==> config.mk <==
export PLATFORM = asap7
export DESIGN_NAME = dac_burst_window_ctrl_flat
export DESIGN_NICKNAME = d
export VERILOG_FILES = /design/src/rtl/dac_burst_window_ctrl_pkg.sv /design/src/rtl/dac_burst_window_ctrl_if.sv /design/src/rtl/dac_burst_window_ctrl_guard_timer.sv /design/src/rtl/dac_burst_window_ctrl.sv /design/src/flat_wrapper.sv
export SDC_FILE = /design/constraint.sdc
export NUM_CORES = 1
export LEC_CHECK = 0
export BUFFER_PORTS_ARGS = -buffer_cell BUFx4_ASAP7_75t_R
export CAP_MARGIN = 25
export CORE_MARGIN = 1
export CORE_UTILIZATION = 42
export CORNER = BC
export CTS_BUF_LIST = BUFx16f_ASAP7_75t_R
export CTS_CLUSTER_SIZE = 10
export DETAILED_ROUTE_END_ITERATION = 10
export SETUP_SLACK_MARGIN = 10.0
export SKIP_CTS_REPAIR_TIMING = 1
export SYNTH_ARGS = -nofsm -noshare
export SYNTH_HDL_FRONTEND = slang
export SYNTH_SLANG_ARGS = --single-unit
==> constraint.sdc <==
# times in ps, capacitances in fF
create_clock -name clk_50m -period 390 [get_ports clk_50m]
set_clock_uncertainty 10 [all_clocks]
set_input_delay 0 -clock clk_50m [delete_from_list [all_inputs] [get_ports clk_50m]]
set_output_delay 0 -clock clk_50m [all_outputs]
set_load 2 [all_outputs]
==> src/rtl/dac_burst_window_ctrl_pkg.sv <==
// Shared definitions for the DAC burst window controller: FSM encoding,
// burst length cap, default guard values and the length clamp helper.
package dac_ctrl_pkg;

    localparam logic [1:0] ST_IDLE = 2'd0;
    localparam logic [1:0] ST_PRE  = 2'd1;
    localparam logic [1:0] ST_ACT  = 2'd2;
    localparam logic [1:0] ST_POST = 2'd3;

    // The sample RAM holds 512 words written at half rate.
    localparam int unsigned LEN_MAX = 1023;

    localparam int unsigned DEF_PRE_GUARD  = 4;
    localparam int unsigned DEF_POST_GUARD = 3;

    function automatic int unsigned clamp_len(input int unsigned len);
        return (len > LEN_MAX) ? LEN_MAX : len;
    endfunction

endpackage

==> src/rtl/dac_burst_window_ctrl_if.sv <==
// Configuration, strobe and status bundle between the slot timer / register
// block (master) and the DAC burst window controller (slave).
interface dac_burst_window_ctrl_if #(
    parameter int LEN_W   = 10,
    parameter int GUARD_W = 8,
    parameter int CNT_W   = 16
);

    logic               cfg_enable;
    logic [GUARD_W-1:0] cfg_pre_guard;
    logic [GUARD_W-1:0] cfg_post_guard;
    logic [LEN_W-1:0]   cfg_burst_len;
    logic               slot_start;
    logic               msk_data_valid;
    logic               err_clr;

    logic               dl_data_dac_window;
    logic               msk_data_req;
    logic               burst_busy;
    logic               burst_done;
    logic               burst_abort;
    logic               err_overlap;
    logic               err_underrun;
    logic [CNT_W-1:0]   burst_cnt;
    logic [CNT_W-1:0]   underrun_cnt;

    modport master (
        output cfg_enable, cfg_pre_guard, cfg_post_guard, cfg_burst_len,
        output slot_start, msk_data_valid, err_clr,
        input  dl_data_dac_window, msk_data_req, burst_busy, burst_done,
        input  burst_abort, err_overlap, err_underrun, burst_cnt, underrun_cnt
    );

    modport slave (
        input  cfg_enable, cfg_pre_guard, cfg_post_guard, cfg_burst_len,
        input  slot_start, msk_data_valid, err_clr,
        output dl_data_dac_window, msk_data_req, burst_busy, burst_done,
        output burst_abort, err_overlap, err_underrun, burst_cnt, underrun_cnt
    );

endinterface

==> src/rtl/dac_burst_window_ctrl_guard_timer.sv <==
// Loadable guard down-counter: load wins over decrement, decrement stops at
// zero; flags report an empty count and the final counted cycle.
module dac_guard_timer #(
    parameter int W = 8
) (
    input  logic         clk,
    input  logic         rst,
    input  logic         load,
    input  logic [W-1:0] load_val,
    input  logic         en,
    output logic         zero,
    output logic         last
);

    logic [W-1:0] cnt;

    // NOTE: sequential state uses non-blocking assignments so every flop samples pre-edge values.
    always_ff @(posedge clk or posedge rst) begin
        if (rst) begin
            cnt <= '0;
        end else if (load) begin
            cnt <= load_val;
        end else if (en && (cnt != '0)) begin
            cnt <= cnt - W'(1);
        end
    end

    assign zero = (cnt == '0);
    assign last = (cnt == W'(1));

endmodule

==> src/rtl/dac_burst_window_ctrl.sv <==
// DAC burst sequencer: pre-guard / active window / post-guard per slot_start.
// Optional status counters are built only with DAC_BURST_STATUS_CNT_EN defined.
module dac_burst_window_ctrl
    import dac_ctrl_pkg::*;
#(
    parameter int LEN_W   = 10,
    parameter int GUARD_W = 8,
    parameter int CNT_W   = 16
) (
    input logic                   clk_50m,
    input logic                   sys_rst,
    dac_burst_window_ctrl_if.slave bus
);

    logic [1:0]       state;
    logic [1:0]       state_nxt;
    logic [LEN_W-1:0] len_clamped;
    logic [LEN_W-1:0] len_q;
    logic [LEN_W-1:0] act_rem;
    logic [LEN_W-1:0] valid_cnt;
    logic [LEN_W-1:0] valid_total;
    logic             valid_inc;
    logic             accept;
    logic             abort;
    logic             act_last;
    logic             done_set;
    logic             underrun_set;
    logic             overlap_set;
    logic             pre_zero;
    logic             pre_last;
    logic             post_zero;
    logic             post_last;
    logic             window_q;
    logic             done_q;
    logic             abort_q;
    logic             err_overlap_q;
    logic             err_underrun_q;

    assign len_clamped  = LEN_W'(clamp_len(32'(bus.cfg_burst_len)));
    assign accept       = (state == ST_IDLE) && bus.slot_start && bus.cfg_enable;
    assign abort        = (state != ST_IDLE) && !bus.cfg_enable;
    assign overlap_set  = (state != ST_IDLE) && bus.slot_start;
    assign act_last     = (state == ST_ACT) && (act_rem == LEN_W'(1));

    // The final window cycle's valid counts toward the underrun decision.
    assign valid_inc    = bus.msk_data_valid && (valid_cnt != '1);
    assign valid_total  = valid_cnt + LEN_W'(valid_inc);
    assign underrun_set = act_last && !abort && (valid_total < len_q);

    // Both timers latch their guard at slot acceptance; post holds until POST.
    dac_guard_timer #(.W(GUARD_W)) u_pre_timer (
        .clk      (clk_50m),
        .rst      (sys_rst),
        .load     (accept),
        .load_val (bus.cfg_pre_guard),
        .en       (state == ST_PRE),
        .zero     (pre_zero),
        .last     (pre_last)
    );

    dac_guard_timer #(.W(GUARD_W)) u_post_timer (
        .clk      (clk_50m),
        .rst      (sys_rst),
        .load     (accept),
        .load_val (bus.cfg_post_guard),
        .en       (state == ST_POST),
        .zero     (post_zero),
        .last     (post_last)
    );

    // NOTE: every output of a combinational block gets a default first so no latch is inferred.
    always_comb begin
        state_nxt = state;
        done_set  = 1'b0;
        case (state)
            ST_IDLE: begin
                if (accept) begin
                    if (len_clamped == '0) begin
                        done_set = 1'b1;
                    end else if (bus.cfg_pre_guard == '0) begin
                        state_nxt = ST_ACT;
                    end else begin
                        state_nxt = ST_PRE;
                    end
                end
            end
            ST_PRE: begin
                if (pre_last || pre_zero) begin
                    state_nxt = ST_ACT;
                end
            end
            ST_ACT: begin
                if (act_last) begin
                    if (post_zero) begin
                        state_nxt = ST_IDLE;
                        done_set  = 1'b1;
                    end else begin
                        state_nxt = ST_POST;
                    end
                end
            end
            ST_POST: begin
                if (post_last) begin
                    state_nxt = ST_IDLE;
                    done_set  = 1'b1;
                end
            end
            default: state_nxt = ST_IDLE;
        endcase
        if (abort) begin
            state_nxt = ST_IDLE;
            done_set  = 1'b0;
        end
    end

    always_ff @(posedge clk_50m or posedge sys_rst) begin
        if (sys_rst) begin
            state          <= ST_IDLE;
            len_q          <= '0;
            act_rem        <= '0;
            valid_cnt      <= '0;
            window_q       <= 1'b0;
            done_q         <= 1'b0;
            abort_q        <= 1'b0;
            err_overlap_q  <= 1'b0;
            err_underrun_q <= 1'b0;
        end else begin
            state    <= state_nxt;
            window_q <= (state_nxt == ST_ACT);
            done_q   <= done_set;
            abort_q  <= abort;
            if (accept) begin
                len_q     <= len_clamped;
                act_rem   <= len_clamped;
                valid_cnt <= '0;
            end else if (state == ST_ACT) begin
                act_rem <= act_rem - LEN_W'(1);
                if (valid_inc) begin
                    valid_cnt <= valid_total;
                end
            end
            // A new error event in the same cycle as err_clr keeps the bit set.
            err_overlap_q  <= overlap_set  | (err_overlap_q  & ~bus.err_clr);
            err_underrun_q <= underrun_set | (err_underrun_q & ~bus.err_clr);
        end
    end

    assign bus.dl_data_dac_window = window_q;
    assign bus.msk_data_req       = window_q;
    assign bus.burst_busy         = (state != ST_IDLE);
    assign bus.burst_done         = done_q;
    assign bus.burst_abort        = abort_q;
    assign bus.err_overlap        = err_overlap_q;
    assign bus.err_underrun       = err_underrun_q;

`ifdef DAC_BURST_STATUS_CNT_EN
    logic [CNT_W-1:0] burst_cnt_q;
    logic [CNT_W-1:0] underrun_cnt_q;

    // burst_cnt wraps; underrun_cnt saturates. Only sys_rst clears them.
    always_ff @(posedge clk_50m or posedge sys_rst) begin
        if (sys_rst) begin
            burst_cnt_q    <= '0;
            underrun_cnt_q <= '0;
        end else begin
            if (done_set) begin
                burst_cnt_q <= burst_cnt_q + CNT_W'(1);
            end
            if (underrun_set && (underrun_cnt_q != '1)) begin
                underrun_cnt_q <= underrun_cnt_q + CNT_W'(1);
            end
        end
    end

    assign bus.burst_cnt    = burst_cnt_q;
    assign bus.underrun_cnt = underrun_cnt_q;
`else
    assign bus.burst_cnt    = {CNT_W{1'b0}};
    assign bus.underrun_cnt = {CNT_W{1'b0}};
`endif

endmodule
==> src/flat_wrapper.sv <==
// flat-port wrapper written by rule: the top's interface ports become plain ports
module dac_burst_window_ctrl_flat import dac_ctrl_pkg::*;
#(
    parameter int LEN_W   = 10,
    parameter int GUARD_W = 8,
    parameter int CNT_W   = 16
)
  (clk_50m, sys_rst, bus_cfg_enable, bus_cfg_pre_guard, bus_cfg_post_guard, bus_cfg_burst_len, bus_slot_start, bus_msk_data_valid, bus_err_clr, bus_dl_data_dac_window, bus_msk_data_req, bus_burst_busy, bus_burst_done, bus_burst_abort, bus_err_overlap, bus_err_underrun, bus_burst_cnt, bus_underrun_cnt);
  dac_burst_window_ctrl_if #(.LEN_W(LEN_W), .GUARD_W(GUARD_W), .CNT_W(CNT_W)) bus_i ();
  input logic clk_50m;
  input logic sys_rst;
  input wire logic [$bits(bus_i.cfg_enable)-1:0] bus_cfg_enable;
  input wire logic [$bits(bus_i.cfg_pre_guard)-1:0] bus_cfg_pre_guard;
  input wire logic [$bits(bus_i.cfg_post_guard)-1:0] bus_cfg_post_guard;
  input wire logic [$bits(bus_i.cfg_burst_len)-1:0] bus_cfg_burst_len;
  input wire logic [$bits(bus_i.slot_start)-1:0] bus_slot_start;
  input wire logic [$bits(bus_i.msk_data_valid)-1:0] bus_msk_data_valid;
  input wire logic [$bits(bus_i.err_clr)-1:0] bus_err_clr;
  output wire logic [$bits(bus_i.dl_data_dac_window)-1:0] bus_dl_data_dac_window;
  output wire logic [$bits(bus_i.msk_data_req)-1:0] bus_msk_data_req;
  output wire logic [$bits(bus_i.burst_busy)-1:0] bus_burst_busy;
  output wire logic [$bits(bus_i.burst_done)-1:0] bus_burst_done;
  output wire logic [$bits(bus_i.burst_abort)-1:0] bus_burst_abort;
  output wire logic [$bits(bus_i.err_overlap)-1:0] bus_err_overlap;
  output wire logic [$bits(bus_i.err_underrun)-1:0] bus_err_underrun;
  output wire logic [$bits(bus_i.burst_cnt)-1:0] bus_burst_cnt;
  output wire logic [$bits(bus_i.underrun_cnt)-1:0] bus_underrun_cnt;
  assign bus_i.cfg_enable = bus_cfg_enable;
  assign bus_i.cfg_pre_guard = bus_cfg_pre_guard;
  assign bus_i.cfg_post_guard = bus_cfg_post_guard;
  assign bus_i.cfg_burst_len = bus_cfg_burst_len;
  assign bus_i.slot_start = bus_slot_start;
  assign bus_i.msk_data_valid = bus_msk_data_valid;
  assign bus_i.err_clr = bus_err_clr;
  assign bus_dl_data_dac_window = bus_i.dl_data_dac_window;
  assign bus_msk_data_req = bus_i.msk_data_req;
  assign bus_burst_busy = bus_i.burst_busy;
  assign bus_burst_done = bus_i.burst_done;
  assign bus_burst_abort = bus_i.burst_abort;
  assign bus_err_overlap = bus_i.err_overlap;
  assign bus_err_underrun = bus_i.err_underrun;
  assign bus_burst_cnt = bus_i.burst_cnt;
  assign bus_underrun_cnt = bus_i.underrun_cnt;
  dac_burst_window_ctrl #(.LEN_W(LEN_W), .GUARD_W(GUARD_W), .CNT_W(CNT_W)) u_core (.clk_50m(clk_50m), .sys_rst(sys_rst), .bus(bus_i));
endmodule
==> flow_summary.toml, run 1 <==
[timing]
finalHoldViolations = 4
hold_ws_ps = -6.76
finalCritPeriodShare_pct = 68.4
tightest_slew_ps = 151
drv_slew = 0
fin_setup_tns_ps = 0
rsz0062_at_grt = "false"
slew_headroom_pct = 52.7
finalSetupViolations = 0
min_period_ps = 267
max_freq_mhz = 3750

[critical_path]
r2r-start = "u_core.valid_cnt[6]"
crit_start = "u_core.valid_cnt[6]"
cp_max_fo = 8
required_ps = 399
end_kind = "register"
critPathKind = "register to register"
worstPathArrival_ps = 276
start_kind = "register"

[yosys]
ys_top_cells_by_area = "DFFASRHQNx1 (38%), AO21x1 (7.5%), BUFx2 (6.6%)"
synth_seq_cells = 53
ys_warn_count = 1
synth_top_area_share_pct = 38.0
syn_inst = 403
yosysTopAreaCell = "DFFASRHQNx1"
synth_area_per_cell_um2 = 0.131
syn_area_um2 = 52.8
yosysSeqAreaShare_pct = 38.0
synth-main-ff-cell = "DFFASRHQNx1"
synth.distinct_cells = 42
synthArstFlopShare_pct = 100

[floorplanning]
core_area_um2 = 124
rows = 41
initial_core_util_pct = 42.7
fp.dieH_um = 13.2
die-area_um2 = 175
die_x_um = 13.2
io_pins = 71

[clock_tree]
clkTransAtPathRegs_ps = 9
clock_latency_ps = 33
max-clock-path-buffers = 2
cts.sinks = 53
cts_tree = "done"
cts_root_buf = "BUFx16f"
cts_buffers = 5
htreeDepth = 2

[drt]
viasPerCell = 6.56
vias = 4025
drt_pass1_iterations = 4
wl_per_cell_um = 1.78
routed_wl_mm = 1.09
route.detailed.drc = 0
postRouteAntennaNets = 0
drtIter0Drc = 94

[pwr]
p_leak_nw = 33.6
ir_drop_mv = 5.47
power_density_nw_per_um2 = 16700

[global_routing]
grtUsageTotal_pct = 7.61
grt_start_max_net_pins = 54
grt_pass1_wl_mm = 1.74
first_global_vias = 3542
grt-ovfl-total = 0

[final_layout]
layout.nets = 564
n_antenna_cell = 0
num-fill-cells = 688
seqCellArea_um2 = 20.1
multi_input_area_um2 = 27.1
area_growth_pct = 22.1
drive_gt1_share_pct = 35.2
fin_util_pct = 52.1

[placement]
gp_congestion = 0.520
dp_hpwl_um = 792
port_buffers = 38

[min_path]
hold_path_class = "primary input to asynchronous set/reset pin"

[status]
outcome = "complete, but fails checks"
violations = "hold timing"

[flow_run]
max-cap-violations = 0
-- per-layer routing --
layer / vias up / wire (um) / track usage, %
M2: 2213 / 421 / 17.8
M1: 1543 / - / -
M3: 216 / 526 / 14.8
M5: 0 / 56 / 2.95
M6: 0 / 0 / 0
M7: - / 0 / 0
M4: 53 / 86 / 1.92
-- power by group --
| group | internal [mW] | switching, mW |
|---|---|---|
| Combinational | 0.257 | 0.213 |
| Clock | 0.118 | 0.0770 |
| Sequential | 0.307 | 0.105 |
| Total | 0.682 | 0.394 |
-- layout make-up --
| type | count | area share (%) |
|---|---|---|
| clock buffers | 5 | 2.49 |
| tie cells | 85 | 5.77 |
| multi-input cells | 258 | 42.0 |
| clock inverters | 2 | 0.158 |
| flip-flops and latches | 53 | 31.2 |
| repair buffers | 91 | 12.2 |
| inverters | 38 | 2.58 |
| well taps | 82 | 3.71 |
-- cells in the final DEF (no fill, tap or decap), types with 2 or more instances in the layout --
cell type and n:
XNOR2x2 7, AND2x2 22, OA21x2 25, DFFASRHQNx1 53, OR2x2 10, OR5x1 2, AO221x1 5, OR2x4 2
BUFx3 2, NAND3x1 2, OA211x2 7, AO21x1 45, TIELOx1 32, AND3x1 16, NOR2x1 12, OR4x1 6
AND5x1 5, AOI211x1 4, NAND2x1 20, AO32x1 5, OR4x2 2, INVx1 39, BUFx2 50, AOI21x1 9
BUFx16f 5, OAI21x1 11, BUFx4 38, XOR2x2 5, AND4x1 9, AND2x4 2, OR3x1 12, TIEHIx1 53
AO22x1 3
-- cells by family (layout without fill, tap and decap cells) --
family / after synthesis / count (layout) / share of synthesized area, %
AO/OA/AOI/OAI: 122 / 122 / 25.3
XOR/XNOR: 12 / 12 / 3.64
adder cells (fa/ha/maj): 1 / 1 / 0.248
buffers and inverters: 90 / 136 / 10.5
flip-flops: 53 / 53 / 38.0
other: 2 / 85 / 0.166
AND/OR/NAND/NOR: 123 / 123 / 22.0
-- worst paths after layout --
| path | end | slack, ps | cells after the start |
|---|---|---|---|
| max | u_core.bus.err_underrun | 123 | 8 |
| min | u_core.u_post_timer.cnt[4] | -7 | 3 |
| max reg2reg | u_core.bus.err_underrun | 123 | 8 |
| min reg2reg | u_core.u_post_timer.cnt[3] | 35 | 1 |
| max in group asynchronous | u_core.act_rem[0] | 339 | 3 |
| min in group clk_50m | u_core.u_pre_timer.cnt[4] | 0.3 | 4 |
-- state kept, by name (all words and copies together), names as in the netlist --
name	cells
u_core.u_post_timer.cnt	8
u_core.u_pre_timer.cnt	8
u_core.bus.dl_data_dac_window	1
u_core.bus.err_overlap	1
u_core.bus.err_underrun	1
u_core.act_rem	10
u_core.state	2
u_core.bus.burst_done	1
u_core.bus.burst_abort	1
u_core.valid_cnt	10
u_core.len_q	10
-- cell usage after synthesis (all sizes together) (9+ instances only) --
cell	instances
AND4	9
OR2	12
AND2	24
NAND2	20
AO21	46
OR3	12
AOI21	9
AND3	16
OAI21	11
NOR2	12
BUF	52
OA21	25
INV	38
DFFASRHQN	53
-- per-stage QoR --
step | std cells | instance area (um^2) | total power, mW | worst slack (ps)
4_1_cts | 564 | 60.8 | 1.07 | 124
2_1_floorplan | 486 | 56.4 | 0.818 | 143
3_5_place_dp | 557 | 59.1 | 0.870 | 125
5_1_grt | 614 | 64.5 | 1.12 | 115
6_report | 614 | 64.5 | 1.08 | 123
3_3_place_gp | 557 | 59.1 | 0.866 | 126
-- critical path: stages, from the launching register on --
cell         delay [ps]
DFFASRHQNx1          56
OR4x2                43
OR3x1                41
AND2x4               23
AO33x2               29
AOI211x1             12
AO211x2              19
NAND2x1               6
AOI211x1             10
Power figures use the tool's default switching activity.
==> run 2, diff against run 1 <==
--- a/config.mk
+++ b/config.mk
@@ -13,6 +13,7 @@
 export CTS_BUF_LIST = BUFx16f_ASAP7_75t_R
 export CTS_CLUSTER_SIZE = 10
 export DETAILED_ROUTE_END_ITERATION = 10
+export PLACE_DENSITY = 0.66
 export SETUP_SLACK_MARGIN = 10.0
 export SKIP_CTS_REPAIR_TIMING = 1
 export SYNTH_ARGS = -nofsm -noshare
==> constraint.sdc (replaced) <==
# times in ps, capacitances in fF
create_clock -name clk_50m -period 224 [get_ports clk_50m]
set_clock_uncertainty 10 [all_clocks]
set_input_delay 0 -clock clk_50m [delete_from_list [all_inputs] [get_ports clk_50m]]
set_output_delay 0 -clock clk_50m [all_outputs]
set_load 2 [all_outputs]
==> flow_summary.toml, run 2 (same netlist as run 1, synthesis figures left out) <==
[global_routing]
grtUsagem2_pct = 15.2
grt_pass1_wl_mm = 1.77
grt.busiest_layer = "M3"
grt-ovfl-total = 0
grtUsageTotal_pct = 7.76
m4_usage_pct = 2.42
gr-usage-m3_pct = 17.7
first_global_vias = 3865
grt_start_max_net_pins = 54

[drt]
route.detailed.drc = 0
drtIter0Drc = 75
viasPerCell = 6.40
drt_pass1_iterations = 4
routed_wl_mm = 1.18
postRouteAntennaNets = 0
vias = 4363
wl_per_cell_um = 1.73

[clock_tree]
cts.sinks = 53
cts_root_buf = "BUFx16f"
clkTransAtPathRegs_ps = 13
cts_tree = "done"
htreeDepth = 2
cts_buffers = 5
max-clock-path-buffers = 2
clock_latency_ps = 35

[critical_path]
cp_max_fo = 3
worstPathArrival_ps = 247
required_ps = 242
critPathKind = "register to register"
end_kind = "register"
start_kind = "register"

[timing]
setup_slack_ps = -4.95
finalSetupViolations = 1
rsz0062_at_grt = "true"
hold_ws_ps = -0.111
fin_setup_tns_ps = -4.95
drv_slew = 0
max_freq_mhz = 4370
slew_headroom_pct = 61.4
finalCritPeriodShare_pct = 102
finalHoldViolations = 1
min_period_ps = 229
tightest_slew_ps = 124

[pwr]
ir_drop_mv = 13.2
p_leak_nw = 41.2
power_density_nw_per_um2 = 29200
combPwrFrac_pct = 50.5
power.share.clock_pct = 17.7
switching_power_mw = 0.758
swShare_pct = 36.3
p_seq_share_pct = 31.8
p_int_mw = 1.33

[floorplanning]
core_area_um2 = 124
initial_core_util_pct = 42.7
die-area_um2 = 175
io_pins = 71
fp.dieH_um = 13.2
rows = 41
die_x_um = 13.2

[final_layout]
final_cell_mix = "BUFx2 (61), BUFx3 (54), DFFASRHQNx1 (53), TIEHIx1 (53), AO21x1 (44)"
num-fill-cells = 668
layout.nets = 631
drive_gt1_share_pct = 44.5
final_common_cell = "BUFx2"
top_regs = "u_core.act_rem: 10 flops, u_core.len_q: 10 flops, u_core.valid_cnt: 10 flops"
area_growth_pct = 35.3
n_antenna_cell = 0

[placement]
dp_hpwl_um = 853
pre_cts_ws_ps = -7.75
gp_congestion = 0.542
port_buffers = 38

[status]
outcome = "complete, but fails checks"
violations = "hold timing, setup timing"

[flow_run]
max-cap-violations = 0

[min_path]
hold_path_class = "primary input to register"
==> run 2: changes by cell type in the layout (fill, tap and decap cells not counted), sizes merged <==
cell and delta:
CKINVDC +1, BUF +67
==> run 2: final timing paths <==
check                      slack (ps)                      start                   endpoint  cells past startpoint
setup reg to reg                   -5        u_core.valid_cnt[6]    u_core.bus.err_underrun                      9
min in group asynchronous          10                    sys_rst            u_core.len_q[6]                      4
hold / removal                   -0.1       bus_cfg_burst_len[2]          u_core.act_rem[2]                      5
max in group asynchronous         166                    sys_rst        u_core.valid_cnt[1]                      4
setup / recovery                   -5        u_core.valid_cnt[6]    u_core.bus.err_underrun                      9
hold reg to reg                    40  u_core.u_pre_timer.cnt[7]  u_core.u_pre_timer.cnt[7]                      2
==> run 2: metal layers <==
metal,vias up,routed length [um]
M1,1678,-
M2,2378,395
M3,243,657
M4,64,76
M5,0,52
M6,0,0
M7,-,0
==> run 2: critical path: stages, from the launching register on <==
cell and delay, ps:
DFFASRHQNx1 42, OR4x2 19, BUFx3 15, NOR2x1 10, OR4x2 33, OR2x2 19
XOR2x2 26, AO22x1 18, AND4x1 24, AOI211x1 8
==> run 2: power by group through the flow <==
stage | logic [mW] | registers (mW) | clock network, mW
after floorplan | 0.751 | 0.678 | 0
after global placement | 0.945 | 0.673 | 0
after detailed placement | 0.953 | 0.676 | 0
after CTS | 0.958 | 0.670 | 0.372
after global routing | 1.10 | 0.676 | 0.384
final | 1.06 | 0.665 | 0.369
==> run 2: stage by stage <==
stage	hold slack, ps	total power [mW]	instance area, um^2	instances	utilization [%]
6_report	-0.111	2.09	71.5	682	57.8
3_3_place_gp	9.79	1.62	63.2	600	51.0
5_1_grt	0.310	2.16	71.5	682	57.8
2_1_floorplan	-9.86	1.43	56.6	486	-
4_1_cts	-27.8	2.00	65.3	608	52.8
3_5_place_dp	9.84	1.63	63.2	600	51.0
==> run 2: final cells by class <==
cell class	count	area, um^2	share of cell area (%)
multi-input cells	258	27.7	38.8
clock inverters	3	0.525	0.734
clock buffers	5	1.60	2.24
well taps	82	2.39	3.35
inverters	38	1.66	2.33
flip-flops and latches	53	20.1	28.1
tie cells	85	3.72	5.20
repair buffers	158	13.8	19.3
==> run 3, diff against run 2 <==
--- a/config.mk
+++ b/config.mk
@@ -14,6 +14,7 @@
 export CTS_CLUSTER_SIZE = 10
 export DETAILED_ROUTE_END_ITERATION = 10
 export PLACE_DENSITY = 0.66
+export REMOVE_ABC_BUFFERS = 1
 export SETUP_SLACK_MARGIN = 10.0
 export SKIP_CTS_REPAIR_TIMING = 1
 export SYNTH_ARGS = -nofsm -noshare
==> flow_summary.toml, run 3 (same netlist as run 1, synthesis figures left out) <==
[status]
outcome = "complete, but fails checks"
violations = "hold timing, setup timing"

[pwr]
ir_drop_mv = 14.5
p_leak_nw = 40.5
combPwrFrac_pct = 50.2
swShare_pct = 35.7
p_int_mw = 1.31
power.share.clock_pct = 17.2
p_seq_share_pct = 32.6
switching_power_mw = 0.730
power_density_nw_per_um2 = 29000

[final_layout]
num-fill-cells = 699
n_antenna_cell = 0
fin_util_pct = 56.9
top_regs = "u_core.act_rem: 10 flops, u_core.len_q: 10 flops, u_core.valid_cnt: 10 flops"
area_growth_pct = 33.4
drive_gt1_share_pct = 43.0
final_common_cell = "BUFx2"
final_cell_mix = "BUFx2 (58), BUFx3 (57), DFFASRHQNx1 (53), TIEHIx1 (53), AO21x1 (45)"
layout.nets = 629

[global_routing]
first_global_vias = 3825
grt-ovfl-total = 0
grt_start_max_net_pins = 54
grt_pass1_wl_mm = 1.73
grtUsageTotal_pct = 7.51

[clock_tree]
cts_tree = "done"
clock_latency_ps = 33
cts.sinks = 53
max-clock-path-buffers = 2
clkTransAtPathRegs_ps = 10
htreeDepth = 2
cts_root_buf = "BUFx16f"
cts_buffers = 5

[floorplanning]
io_pins = 71
die_x_um = 13.2
fp.dieH_um = 13.2
die-area_um2 = 175
rows = 41
core_area_um2 = 124
initial_core_util_pct = 42.7

[critical_path]
cp_max_fo = 3
worst_path_max_delay_cell = "DFFASRHQNx1"
start_kind = "register"
critPathKind = "register to register"
end_kind = "register"
crit_path_max_incr_delay_ps = 43
path_delay_family = "simple AND/OR/NAND/NOR gates"
required_ps = 233
worstPathArrival_ps = 241
path_buf_inv = 2
path_cells = "OR4x2 > BUFx3 > NOR2x1 > OR4x2 > BUFx3 > OA22x2 > NAND3x1 > AO211x2 > NAND2x1 > AOI211x1"

[placement]
port_buffers = 38
dp_hpwl_um = 824
gp_congestion = 0.560

[drt]
viasPerCell = 6.30
vias = 4286
wl_m4_um = 87
drt-m2-wl_um = 394
drtIter0Drc = 68
routed_wl_mm = 1.14
postRouteAntennaNets = 0
wl_per_cell_um = 1.67
wl_m3_um = 620
drt_pass1_iterations = 3
route.detailed.drc = 0

[min_path]
hold_path_class = "primary input to asynchronous set/reset pin"

[timing]
min_period_ps = 232
finalSetupViolations = 1
drv_slew = 0
rsz0062_at_grt = "true"
setup_slack_ps = -7.83
slew_headroom_pct = 58.8
finalHoldViolations = 11
finalCritPeriodShare_pct = 103
tightest_slew_ps = 132
fin_setup_tns_ps = -7.83
hold_ws_ps = -5.69
max_freq_mhz = 4310

[flow_run]
max-cap-violations = 0
[run 3: per-layer routing]
layer	global-route usage, %	up-vias	part of all wire (%)
M3	16.8	239	55
M7	0	-	0
M4	2.37	48	7.7
M5	2.32	0	3.1
M1	-	1674	-
M6	0	0	0
M2	14.9	2325	35
[run 3: worst paths after layout]
check | from | end | slack (ps) | cells past startpoint
min | sys_rst | u_core.valid_cnt[9] | -6 | 3
max | u_core.valid_cnt[8] | u_core.bus.err_underrun | -8 | 10
min in group clk_50m | bus_cfg_post_guard[2] | u_core.u_post_timer.cnt[2] | 0.6 | 4
min reg2reg | u_core.len_q[1] | u_core.len_q[1] | 39 | 2
max in group asynchronous | sys_rst | u_core.act_rem[1] | 175 | 3
max reg2reg | u_core.valid_cnt[8] | u_core.bus.err_underrun | -8 | 10
[run 3: layout make-up]
class	instances	area, um^2	share of cell area, %
clock inverters	3	0.219	0.310
clock buffers	5	1.60	2.28
multi-input cells	258	27.3	38.7
well taps	82	2.39	3.39
flip-flops and latches	53	20.1	28.5
inverters	38	1.66	2.36
repair buffers	156	13.5	19.2
tie cells	85	3.72	5.28
[run 3: worst register-to-register path: stages, from the launching register on]
cell and delay (ps):
DFFASRHQNx1 43, OR4x2 19, BUFx3 15, NOR2x1 10
OR4x2 35, BUFx3 17, OA22x2 19, NAND3x1 13
AO211x2 20, NAND2x1 8, AOI211x1 11
[run 3: stage by stage]
stage | instance area, um^2 | power (mW) | setup slack [ps] | std cells | hold slack, ps
final | 70.5 | 2.04 | -7.83 | 680 | -5.69
after detailed placement | 63.2 | 1.62 | -9.57 | 602 | 10.5
after floorplan | 52.5 | 1.39 | -74.4 | 434 | -9.86
after global placement | 63.2 | 1.62 | -5.73 | 602 | 10.3
after CTS | 65.0 | 1.98 | -11.6 | 610 | -26.2
after global routing | 70.5 | 2.11 | -13.2 | 680 | 0.571
[run 3: power by group through the flow]
| stage | Clock (mW) | Sequential (mW) | Combinational [mW] |
|---|---|---|---|
| final | 0.353 | 0.666 | 1.03 |
| after global routing | 0.365 | 0.676 | 1.07 |
| after CTS | 0.356 | 0.667 | 0.955 |
| after detailed placement | 0 | 0.672 | 0.952 |
| after global placement | 0 | 0.671 | 0.947 |
| after floorplan | 0 | 0.697 | 0.690 |
